`config.mk`:
```
export PLATFORM = ihp-sg13g2
export DESIGN_NAME = wam_round_ctrl
export DESIGN_NICKNAME = d
export VERILOG_FILES = /design/src/rtl/wam_round_ctrl.sv
export SDC_FILE = /design/constraint.sdc
export NUM_CORES = 1
export LEC_CHECK = 0
export BUFFER_PORTS_ARGS = -buffer_cell sg13g2_buf_2
export CAP_MARGIN = 20
export CORE_ASPECT_RATIO = 1.5
export CORE_MARGIN = 30
export CORE_UTILIZATION = 55
export CTS_BUF_LIST = sg13g2_buf_4 sg13g2_buf_8 sg13g2_buf_16
export CTS_CLUSTER_DIAMETER = 40
export CTS_CLUSTER_SIZE = 6
export DETAILED_ROUTE_END_ITERATION = 8
export GPL_TIMING_DRIVEN = 0
export HOLD_SLACK_MARGIN = 0.05
export PLACE_DENSITY = 0.77
export SYNTH_ARGS = -nofsm -noshare
export SYNTH_HDL_FRONTEND = slang
export SYNTH_SLANG_ARGS = --single-unit
```
`constraint.sdc`:
```
create_clock -name clk -period 2.9 [get_ports clk]
set_input_delay 0.435 -clock clk [delete_from_list [all_inputs] [get_ports clk]]
set_output_delay 0.435 -clock clk [all_outputs]
set_load 0.05 [all_outputs]
```
`src/rtl/wam_round_ctrl.sv`:
```
// Whack-a-mole round controller: synchronises the player controls, sequences
// the round (IDLE/ARM/PLAY/PAUSED/OVER) and counts down the round seconds.
module wam_round_ctrl #(
    parameter int unsigned CLK_HZ    = 50000000,
    parameter int unsigned ROUND_SEC = 30
) (
    input  logic       clk,
    input  logic       clr,
    input  logic       btn_start,
    input  logic       btn_pause,
    input  logic [1:0] sw_diff,
    output logic       start,
    output logic       pause,
    output logic [3:0] difficulty,
    output logic [7:0] time_left,
    output logic       game_over
);

    localparam int unsigned TICK_W = (CLK_HZ > 1) ? $clog2(CLK_HZ) : 1;
    localparam logic [TICK_W-1:0] TICK_MAX  = TICK_W'(CLK_HZ - 1);
    localparam logic [7:0]        ROUND_LEN = 8'(ROUND_SEC);

    typedef enum logic [2:0] {
        IDLE   = 3'd0,
        ARM    = 3'd1,
        PLAY   = 3'd2,
        PAUSED = 3'd3,
        OVER   = 3'd4
    } state_t;

    state_t state, state_n;

    logic              start_s1, start_s2, start_prev, start_edge_q;
    logic              pause_s1, pause_s2, pause_prev, pause_edge_q;
    logic [1:0]        diff_s1, diff_s2;
    logic [TICK_W-1:0] tick, tick_n;
    logic [7:0]        time_left_n;
    logic [3:0]        difficulty_n;
    logic              expire;

    // Two-flop synchronisers plus registered rising-edge detect on the buttons
    always_ff @(posedge clk or posedge clr) begin
        if (clr) begin
            start_s1     <= 1'b0;
            start_s2     <= 1'b0;
            start_prev   <= 1'b0;
            start_edge_q <= 1'b0;
            pause_s1     <= 1'b0;
            pause_s2     <= 1'b0;
            pause_prev   <= 1'b0;
            pause_edge_q <= 1'b0;
            diff_s1      <= 2'b00;
            diff_s2      <= 2'b00;
        end else begin
            start_s1     <= btn_start;
            start_s2     <= start_s1;
            start_prev   <= start_s2;
            start_edge_q <= start_s2 & ~start_prev;
            pause_s1     <= btn_pause;
            pause_s2     <= pause_s1;
            pause_prev   <= pause_s2;
            pause_edge_q <= pause_s2 & ~pause_prev;
            diff_s1      <= sw_diff;
            diff_s2      <= diff_s1;
        end
    end

    // State, timer and registered outputs (outputs follow the next state)
    always_ff @(posedge clk or posedge clr) begin
        if (clr) begin
            state      <= IDLE;
            tick       <= '0;
            time_left  <= 8'd0;
            difficulty <= 4'b0001;
            start      <= 1'b0;
            pause      <= 1'b1;
            game_over  <= 1'b0;
        end else begin
            state      <= state_n;
            tick       <= tick_n;
            time_left  <= time_left_n;
            difficulty <= difficulty_n;
            start      <= (state_n == ARM);
            pause      <= (state_n == IDLE) || (state_n == PAUSED) || (state_n == OVER);
            game_over  <= (state_n == OVER);
        end
    end

    // Next-state and timer update; start edge overrides everything
    always_comb begin
        state_n      = state;
        tick_n       = tick;
        time_left_n  = time_left;
        difficulty_n = difficulty;
        expire       = 1'b0;

        if (start_edge_q) begin
            state_n      = ARM;
            tick_n       = '0;
            time_left_n  = ROUND_LEN;
            difficulty_n = 4'b0001 << diff_s2;
        end else begin
            case (state)
                ARM: state_n = PLAY;
                PLAY: begin
                    if (tick == TICK_MAX) begin
                        tick_n = '0;
                        if (time_left != 8'd0) begin
                            time_left_n = time_left - 8'd1;
                        end
                        expire = (time_left <= 8'd1);
                    end else begin
                        tick_n = tick + TICK_W'(1);
                    end
                    // Expiry beats a coincident pause edge
                    if (expire) begin
                        state_n = OVER;
                    end else if (pause_edge_q) begin
                        state_n = PAUSED;
                    end
                end
                PAUSED: begin
                    if (pause_edge_q) begin
                        state_n = PLAY;
                    end
                end
                IDLE:    state_n = IDLE;
                OVER:    state_n = OVER;
                default: state_n = IDLE;
            endcase
        end
    end

endmodule

```
==> metrics.md, run 1 <==
| Metric | Value |
|---|---|
| Vias in the first global route | `just over 2000` |
| TritonCTS buffer count | `9` |
| Placer Congestion | `around 0.5` |
| Avg Inst Size Synth | `roughly 18 µm²` |
| Leading area contributor after synthesis | `dfrbpq_1` |
| Cell count after synthesis | `270` |
| DRC | `0` |
| H-tree depth | `3` |
| First-pass GRT wire length | `between 10000 and 15000 µm` |
| Critical Path RT | `3.02 ns` |
| Placed cell area | `0.00518 mm²` |
| Worst-path clk slew | `0.05 ns` |
| LEAKAGE | `230 nW` |
| Area grow syn2layout | `9.20%` |
| Tap cells | `0` |
| Critical path, cell by cell | `and4_1, nand4_1, o21ai_1, buf_4, buf_1, buf_8, buf_1, o21ai_1, a21o_1` |
| Pwr Total | `about 1.5 mW` |
| Critical path's slowest cell | `nand4_1` |
| Overall routing resource usage | `4.75%` |
| Hold-fix buffers at CTS | `0` |
| Initial antenna violation count | `0` |
| PortBufs | `20` |
| Pwr Density | `roughly 270 mW/mm²` |
| Initial Util | `56.3%` |
| Synth Cell Area | `0.00487 mm²` |
| Most common cell after layout, fill and taps aside | `dfrbpq_1` |
| Kind of critical path | `flip-flop to flip-flop` |
| Slowest stage delay, CP | `roughly 0.25 ns` |
| # diodes | `0` |
| Tightest Hold Check Type | `flip-flop to flip-flop` |
| F_max | `561 MHz` |
| Core footprint | `between 0.008 and 0.009 mm²` |
| Vias | `roughly 2100` |
| # Max-Cap Violations | `0` |
| CP top delay family | `buffers and inverters` |
| Clock Latency Late Sink | `roughly 0.23 ns` |
| DRT Wirelength | `8160 µm` |
| CP max FO | `8` |
| Die X | `approximately 140 µm` |
| I/O pins | `21` |
| Post-CTS Setup Inserts | `0` |
| Gr ovfl total | `0` |
| CTS tree | `done` |
| Setup_tns | `0 ns` |
| Worst setup SP type | `flip-flop` |
| Post-DP HPWL | `around 6300 µm` |
| Slew Viols, Final | `0` |
| Clk buf depth | `2` |
| Clock root buffer | `buf_4` |
| Pin count of the biggest net entering global routing | `9` |
| Compound-Gate Fraction of Synth Area | `10.3%` |
| DRT Pass-1 Iters | `4` |
| Synth area leaders | `dfrbpq_1, a21o_1, nor2_1` |
| Fin crit share | `about three fifths` |
| Dominant synthesized flop cell | `dfrbpq_1` |
| Peak VDD IR | `1.40 mV` |
| Status | `finished, final reports clean` |
| Post-DRT Antenna Nets | `0` |
| Die Span Y | `between 150 and 200 µm` |
| Netlist cell types | `31` |
| Syn nets | `about 280` |
| Clock Skews | `0.00321 ns` |
| Row count | `30` |
| Final-report setup violation count | `0` |
| Post-synthesis xor/xnor area fraction | `4.47%` |
| Drt first-iter violations | `179` |
| Clock sinks | `55` |
| CP Capture Type | `flip-flop` |
| CP Data Arrival Time | `roughly 1.9 ns` |
| Wire length per cell | `25.7 µm` |
| Seq/Total Area, Yosys | `around 55%` |
| RSZ-0062 raised after global routing | `false` |
| Worst path buffer plus inverter count | `4` |
| Cts repair resizes | `0` |
| Simple-Gate Fraction of Synth Area | `25.2%` |
| Most frequent cells in the layout | `dfrbpq_1, buf_1, nor2_1, buf_2, o21ai_1` |
| Synth warn | `1` |
| Combinational family with the most area after synthesis | `simple AND/OR/NAND/NOR gates` |
| Share of the synthesized area in the top cell type | `a little under three fifths` |
| Die area | `about 0.024 mm²` |
| Vias per cell | `around 6.6` |
| Share of layout cells above drive strength 1 | `a little under an eighth` |
| NumNets Final | `~330` |
| Slew HR | `roughly 88%` |
| Mux share of post-synthesis cell area | `less than 1%` |
| R2R Setup Slk | `approximately 1.1 ns` |
| Worst slew pin tran | `between 0.3 and 0.4 ns` |
| Flops & latches, synth | `55` |
| Final-report hold violation count | `0` |
| Final Cell Area | `~0.0053 mm²` |
| Tmin final | `about 1.8 ns` |
| Max-fanout violation count | `0` |
-- Yosys cell counts, types with 3 or more instances --
library cell	count
and4_1	5
nor2_1	24
a21o_1	16
xor2_1	8
xnor2_1	7
and2_1	4
buf_1	6
a21oi_1	11
nor4_2	3
nand2b_1	4
or4_1	3
inv_1	16
o21ai_1	19
nand4_1	10
nand3_1	10
nor4_1	13
nor2b_1	8
nor3_1	10
nand2_1	18
and3_1	5
dfrbpq_1	55
-- kinds of logic (layout without fill, tap and decap cells) --
group                  Yosys count  after routing
AO/OA/AOI/OAI                   48             48
multiplexers                     2              2
XOR/XNOR                        15             15
AND/OR/NAND/NOR                125            125
buffers and inverters           25             73
flip-flops                      55             55
-- metal layers --
layer   track usage, %  wire, µm
Metal2            13.9      4900
Metal3            6.12      2990
Metal4               0       261
Metal5               0         0
-- registers in the layout (all words and copies together) (netlist names), 2 cells and up --
name        count
difficulty      4
tick           26
diff_s2         2
state           2
diff_s1         2
time_left       8
-- final timing paths --
| path | from | endpoint | cells after the start |
|---|---|---|---|
| min in group asynchronous | clr | tick[18]$_DFFE_PP0P_ | 4 |
| min | start_s1$_DFF_PP0_ | start_s2$_DFF_PP0_ | 0 |
| max reg2reg | tick[12]$_DFFE_PP0P_ | tick[12]$_DFFE_PP0P_ | 9 |
| max in group asynchronous | clr | pause$_DFF_PP1_ | 6 |
| min reg2reg | start_s1$_DFF_PP0_ | start_s2$_DFF_PP0_ | 0 |
| max | tick[12]$_DFFE_PP0P_ | tick[12]$_DFFE_PP0P_ | 9 |
-- per-stage QoR --
stage | hold slack [ns] | std cells | utilization [%] | setup WS, ns
after global routing | 0.201 | 318 | 61.4 | 1.02
after CTS | 0.198 | 318 | 61.4 | 1.13
after global placement | 0.185 | 290 | 58.4 | 0.890
after detailed placement | 0.184 | 308 | 59.9 | 1.15
final | 0.197 | 318 | 61.4 | 1.12
after floorplan | 0.184 | 270 | - | 1.29
-- report_power, final --
group | switching [mW] | internal, mW
sequential | 0.0195 | 1.05
combinational | 0.0770 | 0.0415
clock | 0.152 | 0.116
total | 0.248 | 1.21
-- worst register-to-register path, stage delays in order (launching register included) --
cell and delay [ns]:
dfrbpq_1 0.24, and4_1 0.22, nand4_1 0.25, o21ai_1 0.16
buf_4 0.13, buf_1 0.18, buf_8 0.13, buf_1 0.15
o21ai_1 0.10, a21o_1 0.13
-- cell type report --
type,count,area [µm²]
sequential,55,2690
inverter,16,87.1
clock buffer,9,131
clock inverter,1,5.44
timing repair buffer,38,312
buffer,9,105
multi-input combinational,190,1980
fill,450,3340
(Power assumes the default switching activity.)
==> inputs of run 2 (changes only) <==
--- a/config.mk
+++ b/config.mk
@@ -9,7 +9,7 @@
 export CAP_MARGIN = 20
 export CORE_ASPECT_RATIO = 1.5
 export CORE_MARGIN = 30
-export CORE_UTILIZATION = 55
+export CORE_UTILIZATION = 53
 export CTS_BUF_LIST = sg13g2_buf_4 sg13g2_buf_8 sg13g2_buf_16
 export CTS_CLUSTER_DIAMETER = 40
 export CTS_CLUSTER_SIZE = 6
==> constraint.sdc (replaced) <==
create_clock -name clk -period 1.6 [get_ports clk]
set_input_delay 0.24 -clock clk [delete_from_list [all_inputs] [get_ports clk]]
set_output_delay 0.24 -clock clk [all_outputs]
set_load 0.05 [all_outputs]
==> metrics.md, run 2 (same netlist as run 1, synthesis figures left out) <==
| Metric | Value |
|---|---|
| CP Launch Point | `tick[20]$_DFFE_PP0P_` |
| Pwr Density | `488 mW/mm² (+78%)` |
| DRT Pass-1 Iters | `4 (unchanged)` |
| Die X | `138 µm (+1.0%)` |
| Placed cells | `307 (-0.32%)` |
| R2r startpoint | `tick[20]$_DFFE_PP0P_` |
| Clock root buffer | `buf_4` |
| Core footprint | `0.00882 mm² (+1.9%)` |
| Final-report setup violation count | `0 (unchanged)` |
| Vias per cell | `6.60 (+0.68%)` |
| Tightest Hold Check Type | `primary input to flip-flop` |
| Final-report hold violation count | `0 (unchanged)` |
| Clock Skews | `0.00473 ns (+0.00152 ns)` |
| Most frequent cells in the layout | `dfrbpq_1, buf_1, nor2_1, buf_2, o21ai_1` |
| Max FFs per register | `26 (unchanged)` |
| Peak VDD IR | `3.07 mV (+120%)` |
| CP Data Arrival Time | `1.62 ns (-0.29 ns)` |
| Reg-to-reg endpoint | `tick[12]$_DFFE_PP0P_` |
| Pin count of the biggest net entering global routing | `9 (unchanged)` |
| Critical Path RT | `1.73 ns (-1.29 ns)` |
| Final worst setup slack | `0.113 ns (-1.00 ns)` |
| Initial antenna violation count | `0 (unchanged)` |
| # diodes | `0 (unchanged)` |
| DRC | `0 (unchanged)` |
| Row count | `30 (unchanged)` |
| Reg2Reg Depth | `9 (unchanged)` |
| Max-fanout violation count | `0 (unchanged)` |
| Tap cells | `0 (unchanged)` |
| Gr ovfl total | `0 (unchanged)` |
| Wire length per cell | `25.3 µm (-1.2%)` |
| TritonCTS buffer count | `9 (unchanged)` |
| Slew Viols, Final | `0 (unchanged)` |
| Status | `finished, final reports clean` |
| Clock sinks | `55 (unchanged)` |
| Vias in the first global route | `2073 (+1.7%)` |
| Kind of critical path | `flip-flop to flip-flop` |
| # fillers | `442 (-1.8%)` |
| R2R Setup Slk | `0.11 ns (-1.00 ns)` |
| Share of layout cells above drive strength 1 | `15.6% (+3.7 points)` |
| Die Span Y | `177 µm (+1.2%)` |
| First-pass GRT wire length | `13100 µm (-0.43%)` |
| Worst hold path stage count | `1 (+1)` |
| NumNets Final | `333 (+2.5%)` |
| Top reg by flops | `tick` |
| PortBufs | `20 (unchanged)` |
| Worst slew pin tran | `0.282 ns (-0.0302 ns)` |
| Fin cells | `326 (+2.5%)` |
| Vias | `2150 (+3.2%)` |
| LEAKAGE | `239 nW (+4.0%)` |
| Clk buf depth | `2 (unchanged)` |
| Dpl ws | `-0.196 ns (-1.35 ns)` |
| Most common cell after layout, fill and taps aside | `dfrbpq_1` |
| I/O pins | `21 (unchanged)` |
| Slew HR | `88.7% (+1.2 points)` |
| Storage element area | `0.00270 mm² (+0.27%)` |
| Die area | `0.0245 mm² (+2.3%)` |
| Multi-input gate area | `0.00200 mm² (+1.0%)` |
| Overall routing resource usage | `4.72% (-0.033 points)` |
| H-tree depth | `3 (unchanged)` |
| CP max FO | `8 (unchanged)` |
| Largest regs | `tick x26, time_left x8, difficulty x4` |
| Worst setup SP type | `flip-flop` |
| CTS tree | `done` |
| CP Capture Type | `flip-flop` |
| Tmin final | `1.49 ns (-0.297 ns)` |
| Worst Hold Launch | `sw_diff[1]` |
| Hold WS | `0.0874 ns (-0.110 ns)` |
| Area grow syn2layout | `11.7%` |
| Placer Congestion | `0.503 (about the same)` |
| Clock Latency Late Sink | `0.24 ns (about the same)` |
| F_max | `673 MHz (+20%)` |
| Worst-path clk slew | `0.05 ns (about the same)` |
| Fin crit share | `92.9% (+31 points)` |
| # Max-Cap Violations | `0 (unchanged)` |
| Hold path endpoint | `diff_s1[1]$_DFF_PP0_` |
| RSZ-0062 raised after global routing | `false` |
| Initial Util | `55.2% (-1.0 points)` |
| Core occupancy in the finished layout | `61.7% (+0.24 points)` |
| Drt first-iter violations | `162 (-9.5%)` |
| DRT Wirelength | `8260 µm (+1.3%)` |
| Post-DRT Antenna Nets | `0 (unchanged)` |
| Post-DP HPWL | `6200 µm (-2.1%)` |
run 2: cell types whose count changed in the layout (fill, tap and decap cells not counted), sizes merged:
cell / previous run / this run
buf: 56 / 62
dlygate4sd3: 0 / 2
run 2: critical path, stage by stage, from the launching register on:
cell      delay [ns]
dfrbpq_2        0.23
and4_2          0.23
nand4_1         0.16
o21ai_1         0.14
buf_4           0.12
buf_4           0.11
buf_8           0.08
buf_2           0.11
o21ai_1         0.08
a21o_1          0.12
run 2: layer usage:
| layer | routed length, µm | global-route usage [%] |
|---|---|---|
| Metal3 | 3030 | 5.84 |
| Metal2 | 4930 | 14.1 |
| Metal5 | 12 | 0 |
| Metal4 | 283 | 0 |
run 2: what timing repair did:
action	4_1_cts	5_1_grt
pin swaps	3	3
hold buffers	0	2
setup buffers	4	3
hold endpoints to repair	0	2
resized for setup	4	10
endpoints found under the setup margin	12	11
run 2: worst max-delay path by stage:
stage / depth (start not counted) / slack, ns / endpoint
3_3_place_gp: 2 / -0.21 / tick[21]$_DFFE_PP0P_
5_1_grt: 9 / 0.006 / time_left[4]$_DFFE_PP0P_
3_5_place_dp: 9 / -0.20 / tick[12]$_DFFE_PP0P_
6_report: 9 / 0.11 / tick[12]$_DFFE_PP0P_
4_1_cts: 9 / 0.02 / time_left[4]$_DFFE_PP0P_
2_1_floorplan: 1 / 0.19 / diff_s1[0]$_DFF_PP0_
run 2: final cells by class:
| class | instances | share of cell area (%) |
|---|---|---|
| Sequential cell | 55 | 49.7 |
| Multi-Input combinational cell | 190 | 36.8 |
| Timing Repair Buffer | 46 | 7.47 |
| Clock buffer | 9 | 2.40 |
| Buffer | 9 | 1.93 |
| Inverter | 16 | 1.60 |
| Clock inverter | 1 | 0.100 |
run 2: report_power, final:
group | internal, mW | total, mW | switching [mW]
clock network | 0.209 | 0.486 | 0.277
registers | 1.91 | 1.94 | 0.0346
logic | 0.0819 | 0.224 | 0.142
total | 2.20 | 2.65 | 0.453
run 2: per-stage QoR:
stage	power [mW]	area, µm²	TNS, ns
after floorplan	2.11	4870	0
after global placement	2.17	5050	-10.96
after detailed placement	2.19	5170	-1.26
after CTS	2.67	5350	0
after global routing	2.75	5440	0
final	2.65	5440	0
==> inputs of run 3 (changes only) <==
--- a/config.mk
+++ b/config.mk
@@ -17,6 +17,7 @@
 export GPL_TIMING_DRIVEN = 0
 export HOLD_SLACK_MARGIN = 0.05
 export PLACE_DENSITY = 0.77
+export REMOVE_ABC_BUFFERS = 1
 export SYNTH_ARGS = -nofsm -noshare
 export SYNTH_HDL_FRONTEND = slang
 export SYNTH_SLANG_ARGS = --single-unit
==> metrics.md, run 3 (same netlist as run 1, synthesis figures left out) <==
| Metric | Value |
|---|---|
| Tightest Hold Check Type | `primary input to flip-flop` |
| Tmin final | `1.47 ns (-0.0171 ns)` |
| Fin cells | `316 (-3.1%)` |
| # diodes | `0 (unchanged)` |
| LEAKAGE | `241 nW (+0.85%)` |
| R2R Setup Slk | `0.13 ns (+0.02 ns)` |
| Area grow syn2layout | `8.31%` |
| Final-report setup violation count | `0 (unchanged)` |
| First-pass GRT wire length | `12200 µm (-7.0%)` |
| # Max-Cap Violations | `0 (unchanged)` |
| Largest regs | `tick x26, time_left x8, difficulty x4` |
| Die Span Y | `177 µm (unchanged)` |
| I/O pins | `21 (unchanged)` |
| Drt first-iter violations | `83 (-49%)` |
| Vias in the first global route | `1962 (-5.4%)` |
| DRT Wirelength | `7620 µm (-7.7%)` |
| Most common cell after layout, fill and taps aside | `dfrbpq_1` |
| Status | `finished, final reports clean` |
| Wire length per cell | `24.1 µm (-4.8%)` |
| Clock sinks | `55 (unchanged)` |
| Overall routing resource usage | `4.36% (-0.36 points)` |
| Slew HR | `88.0% (-0.77 points)` |
| Peak VDD IR | `2.41 mV (-22%)` |
| Fin crit share | `91.9% (-1.1 points)` |
| Placed cells | `302 (-1.6%)` |
| TritonCTS buffer count | `9 (unchanged)` |
| Reg2Reg Depth | `7 (-2)` |
| Vias | `2060 (-4.2%)` |
| DRT Pass-1 Iters | `4 (unchanged)` |
| Max FFs per register | `26 (unchanged)` |
| Worst-path clk slew | `0.05 ns (about the same)` |
| Initial Util | `55.2% (unchanged)` |
| Reg-to-reg endpoint | `tick[15]$_DFFE_PP0P_` |
| CTS tree | `done` |
| Clk buf depth | `2 (unchanged)` |
| Kind of critical path | `flip-flop to flip-flop` |
| Placer Congestion | `0.477 (-5.2%)` |
| Post-DP HPWL | `5770 µm (-6.9%)` |
| Placed cell area | `0.00510 mm² (-1.5%)` |
| Top reg by flops | `tick` |
| H-tree depth | `3 (unchanged)` |
| Die X | `138 µm (unchanged)` |
| Final worst setup slack | `0.130 ns (+0.0171 ns)` |
| Share of layout cells above drive strength 1 | `12.0% (-3.6 points)` |
| CP max FO | `8 (unchanged)` |
| Hold path endpoint | `diff_s1[1]$_DFF_PP0_` |
| Final-report hold violation count | `0 (unchanged)` |
| Dpl ws | `0.0766 ns (+0.273 ns)` |
| Critical Path RT | `1.72 ns (about the same)` |
| Gr ovfl total | `0 (unchanged)` |
| Vias per cell | `6.52 (-1.2%)` |
| PortBufs | `20 (unchanged)` |
| Hold-fix buffers at CTS | `0 (unchanged)` |
| CP Data Arrival Time | `1.59 ns (-0.03 ns)` |
| Clock Skews | `0.00561 ns (+0.000880 ns)` |
| NumNets Final | `323 (-3.0%)` |
| Clock Latency Late Sink | `0.23 ns (about the same)` |
| Post-DRT Antenna Nets | `0 (unchanged)` |
| Die area | `0.0245 mm² (unchanged)` |
| Worst hold path stage count | `1 (unchanged)` |
| Initial antenna violation count | `0 (unchanged)` |
| Core footprint | `0.00882 mm² (unchanged)` |
| Row count | `30 (unchanged)` |
| DRC | `0 (unchanged)` |
| Final Cell Area | `0.00527 mm² (-3.0%)` |
| Clock root buffer | `buf_4` |
| Pin count of the biggest net entering global routing | `9 (unchanged)` |
| F_max | `680 MHz (+1.2%)` |
| Worst setup SP type | `flip-flop` |
| RSZ-0062 raised after global routing | `false` |
| R2r startpoint | `tick[15]$_DFFE_PP0P_` |
| Most frequent cells in the layout | `dfrbpq_1, nor2_1, buf_1, buf_2, o21ai_1` |
| CP Capture Type | `flip-flop` |
| Slew Viols, Final | `0 (unchanged)` |
| Tap cells | `0 (unchanged)` |
| Worst Hold Launch | `sw_diff[1]` |
| Worst slew pin tran | `0.301 ns (+0.0192 ns)` |
| Max-fanout violation count | `0 (unchanged)` |
| Pwr Density | `498 mW/mm² (+2.0%)` |
==> run 3: cell types whose count changed in the layout (fill, tap and decap cells not counted), sizes merged <==
cell         previous run  this run
buf                    62        54
dlygate4sd3             2         0
==> run 3: cell type report <==
cell class	instances	area, µm²
Clock buffer	9	131
Sequential cell	55	2690
Clock inverter	1	5.44
Timing Repair Buffer	45	367
Inverter	16	87.1
Fill cell	479	3540
Multi-Input combinational cell	190	1990
==> run 3: worst max path at each step <==
stage                           start                  endpoint  slack (ns)  cells after the start
2_1_floorplan    tick[21]$_DFFE_PP0P_      tick[17]$_DFFE_PP0P_        0.12                      5
3_3_place_gp                      clr  time_left[4]$_DFFE_PP0P_       -0.22                      2
3_5_place_dp   start_edge_q$_DFF_PP0_      tick[19]$_DFFE_PP0P_        0.08                      8
4_1_cts        start_edge_q$_DFF_PP0_      tick[19]$_DFFE_PP0P_        0.06                      8
5_1_grt          tick[15]$_DFFE_PP0P_      tick[15]$_DFFE_PP0P_       0.003                      7
6_report         tick[15]$_DFFE_PP0P_      tick[15]$_DFFE_PP0P_        0.13                      7
==> run 3: timing repair <==
item | in CTS | in global routing
endpoints found under the setup margin | 0 | 11
gates resized for setup | 0 | 2
setup buffers | 0 | 4
==> run 3: metal layers <==
metal | vias up | global-route usage [%] | wire length, µm
Metal1 | 1095 | - | -
Metal2 | 926 | 12.2 | 4520
Metal5 | - | 0 | 0
Metal4 | 0 | 0.112 | 257
Metal3 | 39 | 5.95 | 2840
==> run 3: metrics by stage <==
step	setup TNS (ns)	util (%)	hold slack, ns	power [mW]
floorplan	0	-	0.184	2.10
global placement	-13.83	56.1	0.184	2.15
detailed placement	0	57.8	0.185	2.17
CTS	0	59.4	0.0793	2.64
global route	0	59.8	0.0534	2.71
finish	0	59.8	0.0941	2.63
==> run 3: power by group <==
group          total [mW]  internal, mW  switching [mW]
sequential           1.94          1.91          0.0352
clock               0.478         0.209           0.269
combinational       0.202        0.0662           0.136
==> run 3: critical path, stage by stage, from the launching register on <==
cell and delay [ns]:
dfrbpq_1 0.22, and4_1 0.22, nand4_1 0.22, o21ai_1 0.14, buf_1 0.15, buf_1 0.19
o21ai_1 0.10, a21o_1 0.12
